--- src/rtl/dock_io_pkg.sv ---
`default_nettype none
// ============================================================================
// dock_io_pkg : shared types and constants for the Dock I/O cycle controller
// Rev 1.0
// ============================================================================
package dock_io_pkg;

    typedef enum logic [1:0] {
        ST_IDLE   = 2'd0,
        ST_SETUP  = 2'd1,
        ST_ACTIVE = 2'd2,
        ST_HOLD   = 2'd3
    } io_state_t;

    localparam logic [7:0] OP_ANY   = 8'hFF;
    localparam logic [7:0] OP_READ  = 8'h01;
    localparam logic [7:0] OP_WRITE = 8'h00;

    localparam int SLOT_W = 3;

endpackage
`default_nettype wire

--- src/rtl/iorq_sync.sv ---
`default_nettype none
// ============================================================================
// iorq_sync : reset-to-0 /IORQ synchronizer with falling-edge detect
// Rev 1.0
// ============================================================================
module iorq_sync #(
    parameter int SYNC_STAGES = 2
) (
    input  logic clk,
    input  logic rst,
    input  logic iorq_n_i,
    output logic iorq_s_o,
    output logic fall_o
);

    logic [SYNC_STAGES-1:0] sync_q;
    logic                   prev_q;

    // Resetting to 0 means a /IORQ held low through reset never looks like a fall.
    always_ff @(posedge clk) begin
        if (rst) begin
            sync_q <= '0;
            prev_q <= 1'b0;
        end else begin
            sync_q <= {sync_q[SYNC_STAGES-2:0], iorq_n_i};
            prev_q <= sync_q[SYNC_STAGES-1];
        end
    end

    assign iorq_s_o = sync_q[SYNC_STAGES-1];
    assign fall_o   = prev_q & ~sync_q[SYNC_STAGES-1];

endmodule
`default_nettype wire

--- src/rtl/io_cycle_ctrl.sv ---
`default_nettype none
// ============================================================================
// io_cycle_ctrl : sequences one Dock I/O cycle per /IORQ assertion
// Rev 1.0
// ============================================================================
module io_cycle_ctrl
    import dock_io_pkg::*;
#(
    parameter int NUM_SLOTS   = 5,
    parameter int WIN_INDEX_W = 4,
    parameter int SYNC_STAGES = 2,
    parameter int SETUP_CYC   = 1,
    parameter int TIMEOUT_CYC = 64
) (
    input  logic                   clk,
    input  logic                   rst,
    input  logic                   iorq_n,
    input  logic                   win_valid,
    input  logic [WIN_INDEX_W-1:0] win_index,
    input  logic [SLOT_W-1:0]      sel_slot,
    input  logic                   is_read,
    input  logic [NUM_SLOTS-1:0]   slot_ready_n,
    output logic [NUM_SLOTS-1:0]   slot_cs_n,
    output logic                   io_rd_n,
    output logic                   io_wr_n,
    output logic                   cpu_wait,
    output logic [WIN_INDEX_W-1:0] cur_win,
    output logic                   busy,
    output logic                   cycle_done,
    output logic                   unclaimed,
    output logic                   bus_err,
    output logic                   abort
);

    localparam int SU_W    = (SETUP_CYC > 1)   ? $clog2(SETUP_CYC)   : 1;
    localparam int TO_W    = (TIMEOUT_CYC > 1) ? $clog2(TIMEOUT_CYC) : 1;
    localparam int SLOT_CW = SLOT_W + 1;

    localparam logic [SU_W-1:0]    SU_LOAD  = SU_W'((SETUP_CYC > 0) ? SETUP_CYC - 1 : 0);
    localparam logic [TO_W-1:0]    TO_LAST  = TO_W'((TIMEOUT_CYC > 0) ? TIMEOUT_CYC - 1 : 0);
    localparam logic [SLOT_CW-1:0] NS_LIMIT = SLOT_CW'(NUM_SLOTS);

    logic iorq_s;
    logic start;

    iorq_sync #(
        .SYNC_STAGES (SYNC_STAGES)
    ) u_sync (
        .clk      (clk),
        .rst      (rst),
        .iorq_n_i (iorq_n),
        .iorq_s_o (iorq_s),
        .fall_o   (start)
    );

    io_state_t              state_q, state_d;
    logic [SLOT_W-1:0]      slot_q, slot_d;
    logic                   rd_q, rd_d;
    logic                   done_ok_q, done_ok_d;
    logic [SU_W-1:0]        su_cnt_q, su_cnt_d;
    logic [TO_W-1:0]        to_cnt_q, to_cnt_d;
    logic [NUM_SLOTS-1:0]   cs_n_q, cs_n_d;
    logic                   rd_n_q, rd_n_d;
    logic                   wr_n_q, wr_n_d;
    logic                   wait_q, wait_d;
    logic [WIN_INDEX_W-1:0] win_q, win_d;
    logic                   busy_q, busy_d;
    logic                   done_q, done_d;
    logic                   unc_q, unc_d;
    logic                   berr_q, berr_d;
    logic                   abort_q, abort_d;

    logic                   claim;
    logic                   go_active;
    logic                   release_all;
    logic [SLOT_W-1:0]      act_slot;
    logic                   act_rd;

    assign claim = win_valid && ({1'b0, sel_slot} < NS_LIMIT);

    // With zero setup the strobes come straight from the live decode inputs.
    assign act_slot = (state_q == ST_IDLE) ? sel_slot : slot_q;
    assign act_rd   = (state_q == ST_IDLE) ? is_read  : rd_q;

    always_comb begin
        state_d     = state_q;
        slot_d      = slot_q;
        rd_d        = rd_q;
        done_ok_d   = done_ok_q;
        su_cnt_d    = su_cnt_q;
        to_cnt_d    = to_cnt_q;
        cs_n_d      = cs_n_q;
        rd_n_d      = rd_n_q;
        wr_n_d      = wr_n_q;
        wait_d      = wait_q;
        win_d       = win_q;
        done_d      = 1'b0;
        unc_d       = 1'b0;
        berr_d      = 1'b0;
        abort_d     = 1'b0;
        go_active   = 1'b0;
        release_all = 1'b0;

        case (state_q)
            ST_IDLE: begin
                if (start) begin
                    done_ok_d = 1'b0;
                    if (claim) begin
                        slot_d = sel_slot;
                        rd_d   = is_read;
                        win_d  = win_index;
                        wait_d = 1'b1;
                        if (SETUP_CYC == 0) begin
                            go_active = 1'b1;
                        end else begin
                            state_d  = ST_SETUP;
                            su_cnt_d = SU_LOAD;
                        end
                    end else begin
                        unc_d   = 1'b1;
                        state_d = ST_HOLD;
                    end
                end
            end
            ST_SETUP: begin
                if (iorq_s) begin
                    release_all = 1'b1;
                    abort_d     = 1'b1;
                end else if (su_cnt_q == '0) begin
                    go_active = 1'b1;
                end else begin
                    su_cnt_d = su_cnt_q - SU_W'(1);
                end
            end
            ST_ACTIVE: begin
                if (iorq_s) begin
                    release_all = 1'b1;
                    abort_d     = 1'b1;
                end else if (!slot_ready_n[slot_q]) begin
                    wait_d    = 1'b0;
                    done_ok_d = 1'b1;
                    state_d   = ST_HOLD;
                end else if ((TIMEOUT_CYC != 0) && (to_cnt_q == TO_LAST)) begin
                    wait_d    = 1'b0;
                    berr_d    = 1'b1;
                    done_ok_d = 1'b1;
                    state_d   = ST_HOLD;
                end else if (TIMEOUT_CYC != 0) begin
                    to_cnt_d = to_cnt_q + TO_W'(1);
                end
            end
            ST_HOLD: begin
                if (iorq_s) begin
                    release_all = 1'b1;
                    done_d      = done_ok_q;
                end
            end
            default: begin
                release_all = 1'b1;
            end
        endcase

        if (go_active) begin
            state_d  = ST_ACTIVE;
            to_cnt_d = '0;
            cs_n_d   = ~(NUM_SLOTS'(1) << act_slot);
            rd_n_d   = ~act_rd;
            wr_n_d   = act_rd;
        end

        if (release_all) begin
            state_d = ST_IDLE;
            cs_n_d  = '1;
            rd_n_d  = 1'b1;
            wr_n_d  = 1'b1;
            wait_d  = 1'b0;
        end

        busy_d = (state_d != ST_IDLE);
    end

    always_ff @(posedge clk) begin
        if (rst) begin
            state_q   <= ST_IDLE;
            slot_q    <= '0;
            rd_q      <= 1'b0;
            done_ok_q <= 1'b0;
            su_cnt_q  <= '0;
            to_cnt_q  <= '0;
            cs_n_q    <= '1;
            rd_n_q    <= 1'b1;
            wr_n_q    <= 1'b1;
            wait_q    <= 1'b0;
            win_q     <= '0;
            busy_q    <= 1'b0;
            done_q    <= 1'b0;
            unc_q     <= 1'b0;
            berr_q    <= 1'b0;
            abort_q   <= 1'b0;
        end else begin
            state_q   <= state_d;
            slot_q    <= slot_d;
            rd_q      <= rd_d;
            done_ok_q <= done_ok_d;
            su_cnt_q  <= su_cnt_d;
            to_cnt_q  <= to_cnt_d;
            cs_n_q    <= cs_n_d;
            rd_n_q    <= rd_n_d;
            wr_n_q    <= wr_n_d;
            wait_q    <= wait_d;
            win_q     <= win_d;
            busy_q    <= busy_d;
            done_q    <= done_d;
            unc_q     <= unc_d;
            berr_q    <= berr_d;
            abort_q   <= abort_d;
        end
    end

    assign slot_cs_n  = cs_n_q;
    assign io_rd_n    = rd_n_q;
    assign io_wr_n    = wr_n_q;
    assign cpu_wait   = wait_q;
    assign cur_win    = win_q;
    assign busy       = busy_q;
    assign cycle_done = done_q;
    assign unclaimed  = unc_q;
    assign bus_err    = berr_q;
    assign abort      = abort_q;

endmodule
`default_nettype wire
--- config.mk ---
export PLATFORM = ihp-sg13g2
export DESIGN_NAME = io_cycle_ctrl
export DESIGN_NICKNAME = d
export VERILOG_FILES = /design/src/rtl/dock_io_pkg.sv /design/src/rtl/iorq_sync.sv /design/src/rtl/io_cycle_ctrl.sv
export SDC_FILE = /design/constraint.sdc
export NUM_CORES = 1
export LEC_CHECK = 0
export ABC_AREA = 1
export BUFFER_PORTS_ARGS = -buffer_cell sg13g2_buf_2
export CAP_MARGIN = 20
export CORE_ASPECT_RATIO = 0.75
export CORE_UTILIZATION = 40
export CTS_CLUSTER_SIZE = 6
export DETAILED_ROUTE_END_ITERATION = 10
export PLACE_DENSITY = 0.7
export SETUP_SLACK_MARGIN = 0.2
export SYNTH_ARGS = -nofsm -noshare
export SYNTH_HDL_FRONTEND = slang
export SYNTH_SLANG_ARGS = --single-unit
--- constraint.sdc ---
create_clock -name clk -period 1.6 [get_ports clk]
set_clock_uncertainty 0.2 [all_clocks]
set_input_delay 0 -clock clk [delete_from_list [all_inputs] [get_ports clk]]
set_output_delay 0 -clock clk [all_outputs]
set_load 0.05 [all_outputs]
==> results.sh <==
export IMPL_synthToLayoutAreaGrowth_pct=31.4
export IMPL_viasPerCell=5.14
export IMPL_tns_ns=0
export IMPL_grt_antenna_before_repair=0
export IMPL_path_max_fanout=8
export IMPL_grt_max_degree=9
export IMPL_grt_pass1_wl_microns=9440
export IMPL_crit_required_ns=1.51
export IMPL_drc_errors=0
export IMPL_cts_buffers=9
export IMPL_maxCapViolCount=0
export IMPL_first_global_vias=1576
export IMPL_synth_area_sq_um=3020
export IMPL_drive_gt1_share_pct=19.7
export IMPL_ios=34
export IMPL_cts_tree="built"
export IMPL_worst_hold_path_num_cells=7
export IMPL_fin_hold_ws_ns=0.0395
export IMPL_worstSetupPathType="input pin to register"
export IMPL_ir_worst_vdd_uv=4140
export IMPL_crit_path_start_kind="input pin"
export IMPL_synth_seq_area_share_pct=53.6
export IMPL_cp_data_arrival_time_ns=1.23
export IMPL_drtPass1Iterations=5
export IMPL_cpMostUsedCell="a21oi_1"
export IMPL_dp_cells=265
export IMPL_grt_usage_pct=5.81
export IMPL_ant_nets=0
export IMPL_slowest_delay_ns=0.36
export IMPL_die_h_microns=110
export IMPL_relSlewSlack_pct=93.0
export IMPL_final_setup_worst_slack_ns=0.274
export IMPL_root_buffer="buf_4"
export IMPL_cts_sinks=33
export IMPL_wl_per_cell_microns=19.2
export IMPL_dp_slack_ns=0.280
export IMPL_crit_family="buffers and inverters"
export IMPL_tap_cells=0
export IMPL_clk_pin_slew_ns=0.04
export IMPL_dieArea_sq_um=14900
export IMPL_worstPathCellList="dlygate4sd3_1 > buf_2 > or2_1 > a21oi_1 > nand4_1 > buf_1 > o21ai_1 > a21oi_1"
export IMPL_drv_fanout=0
export IMPL_cts_buffer_depth=2
export IMPL_die_w_microns=135
export IMPL_fin_crit_sh_pct=82.9
export IMPL_htreeDepth=3
export IMPL_status="finished clean"
export IMPL_slew_violations=0
export IMPL_ys_warn_count=1
export IMPL_ys_seq_elements=33
export IMPL_hold_path_class="input pin to register"
export IMPL_r2r_start="to_cnt_q[0]"
export IMPL_hpwl_microns=4070
export IMPL_min_to="to_cnt_q[4]"
export IMPL_fp_row_count=19
export IMPL_end_kind="register"
export IMPL_tightest_slew_ns=0.176
export IMPL_fin_crit_ns=1.33
export IMPL_finalSetupViolCount=0
export IMPL_syn_avg_cell_area_sq_um=15.4
export IMPL_max_freq_mhz=754
export IMPL_power_leakage_nw=221
export IMPL_crit_slowest_cell="dlygate4sd3_1"
export IMPL_cp_num_buf_inv=3
export IMPL_initial_core_util_pct=42.1
export IMPL_rsz0062_at_grt="false"
export IMPL_reg2reg_to="busy"
export IMPL_holdCritStartpoint="slot_ready_n[2]"
export IMPL_core_sq_um=7170
export IMPL_fin_cells=295
export IMPL_drt_initial_drc_count=55
export IMPL_r2r_slack_ns=0.33
export IMPL_routabilityCongestion=0.469
export IMPL_nFillCells=401
export IMPL_reg2reg_depth=8
export IMPL_powerDensity_nw_per_um2=454
export IMPL_finalHoldViolCount=0
export IMPL_worstSkewPairLatency_ns=0.23
export IMPL_drt_total_wl_microns=5660
export IMPL_port_buffers=33
export IMPL_nets=307
export IMPL_ys_types=25
export IMPL_grt_overflow=0
export IMPL_netlist_instances=196
export IMPL_antenna_cells=0
export IMPL_num_vias=1516
## timing repair
action,4_1_cts,5_1_grt
resized for setup,0,4
hold buffers,13,0
endpoints found under the hold margin,33,0
setup buffers,0,1
setup endpoints to repair,0,9
## placed cells by master (no fill, tap or decap), types with 4 or more instances in the layout
| cell | Yosys | routed |
|---|---|---|
| nand4_1 | 9 | 9 |
| a21oi_1 | 27 | 26 |
| dfrbpq_1 | 33 | 33 |
| buf_2 | 1 | 34 |
| nand3_1 | 10 | 10 |
| tiehi | 1 | 33 |
| inv_1 | 19 | 26 |
| buf_1 | 1 | 8 |
| nor2_1 | 15 | 13 |
| nand2_1 | 37 | 37 |
| a21oi_2 | 3 | 4 |
| nor2b_1 | 5 | 5 |
| buf_4 | 3 | 10 |
| o21ai_1 | 12 | 12 |
| dlygate4sd3_1 | 0 | 13 |
## stage by stage
stage	utilization, %	instance area (sq um)	power, mW
2_1_floorplan	-	3250	1.30
3_3_place_gp	49.5	3550	1.35
3_5_place_dp	49.5	3550	1.36
4_1_cts	54.9	3930	1.80
5_1_grt	55.3	3960	1.88
6_report	55.3	3960	1.80
## state kept, by name, indices dropped and copies added, names as in the netlist, 2 cells and up
| register | count |
|---|---|
| cur_win | 4 |
| slot_cs_n | 5 |
| slot_q | 3 |
| state_q | 2 |
| to_cnt_q | 6 |
| u_sync.sync_q | 2 |
## synthesized netlist by cell type
cell type  number  share of area [%]
o21ai_1        12                3.6
and2_1          1               0.30
tiehi           1               0.24
buf_1           1               0.24
xnor2_1         3                1.4
dfrbpq_1       33                 54
inv_8           1               0.60
nor2_1         15                3.6
nand2b_1        3               0.90
nor2_2          1               0.36
nand4_1         9                3.2
inv_2           3               0.72
a21oi_2         3                1.4
buf_2           1               0.30
nand2_2         2               0.72
nand2_1        37                8.9
a21oi_1        27                8.1
inv_4           1               0.36
nor2b_1         5                1.5
inv_1          19                3.4
nand3_1        10                3.0
buf_4           3                1.4
nor3_1          2               0.60
xor2_1          2               0.96
or2_1           1               0.30
## worst max path at each step
stage / from / to / slack [ns] / depth (start not counted)
3_5_place_dp: state_q[1] / slot_cs_n[0] / 0.28 / 7
5_1_grt: sel_slot[0] / cur_win[0] / 0.21 / 8
6_report: sel_slot[0] / cur_win[1] / 0.27 / 8
2_1_floorplan: state_q[1] / cur_win[2] / 0.46 / 7
3_3_place_gp: state_q[1] / slot_cs_n[4] / 0.27 / 7
4_1_cts: state_q[1] / slot_cs_n[3] / 0.26 / 8
## report_power, final
group	internal [mW]	total (mW)	switching, mW
sequential	1.14	1.15	0.0140
clock	0.219	0.427	0.208
combinational	0.0812	0.219	0.137
## tightest hold or removal path, delay by kind of cell
family,cells,cell delay [ns]
AOI/OAI and AO/OA,2,0.16
buffers and inverters,1,0.06
and+or+nand+nor,4,0.21
## layer usage
layer	up-vias	part of all wire (%)	track usage (%)	wire, microns
Metal1	829	-	-	-
Metal2	653	54	14.8	3050
Metal3	32	43	9.07	2450
Metal4	2	2.7	0	155
Metal5	-	0.12	0	7
## final cells by class
| type | instances | area, sq um | area share (%) |
|---|---|---|---|
| clock buffers | 9 | 131 | 3.30 |
| multi-input cells | 133 | 1190 | 30.0 |
| repair buffers | 56 | 593 | 15.0 |
| inverters | 24 | 154 | 3.89 |
| tie cells | 33 | 240 | 6.04 |
| clock inverters | 7 | 38.1 | 0.962 |
| flip-flops and latches | 33 | 1620 | 40.8 |
## cells by family after synthesis
family	share of synthesized area, %
buffers and inverters	7.10
XOR/XNOR	2.41
flip-flops	53.6
AND/OR/NAND/NOR	23.5
AO/OA/AOI/OAI	13.2
other	0.241
Power figures use the tool's default switching activity.
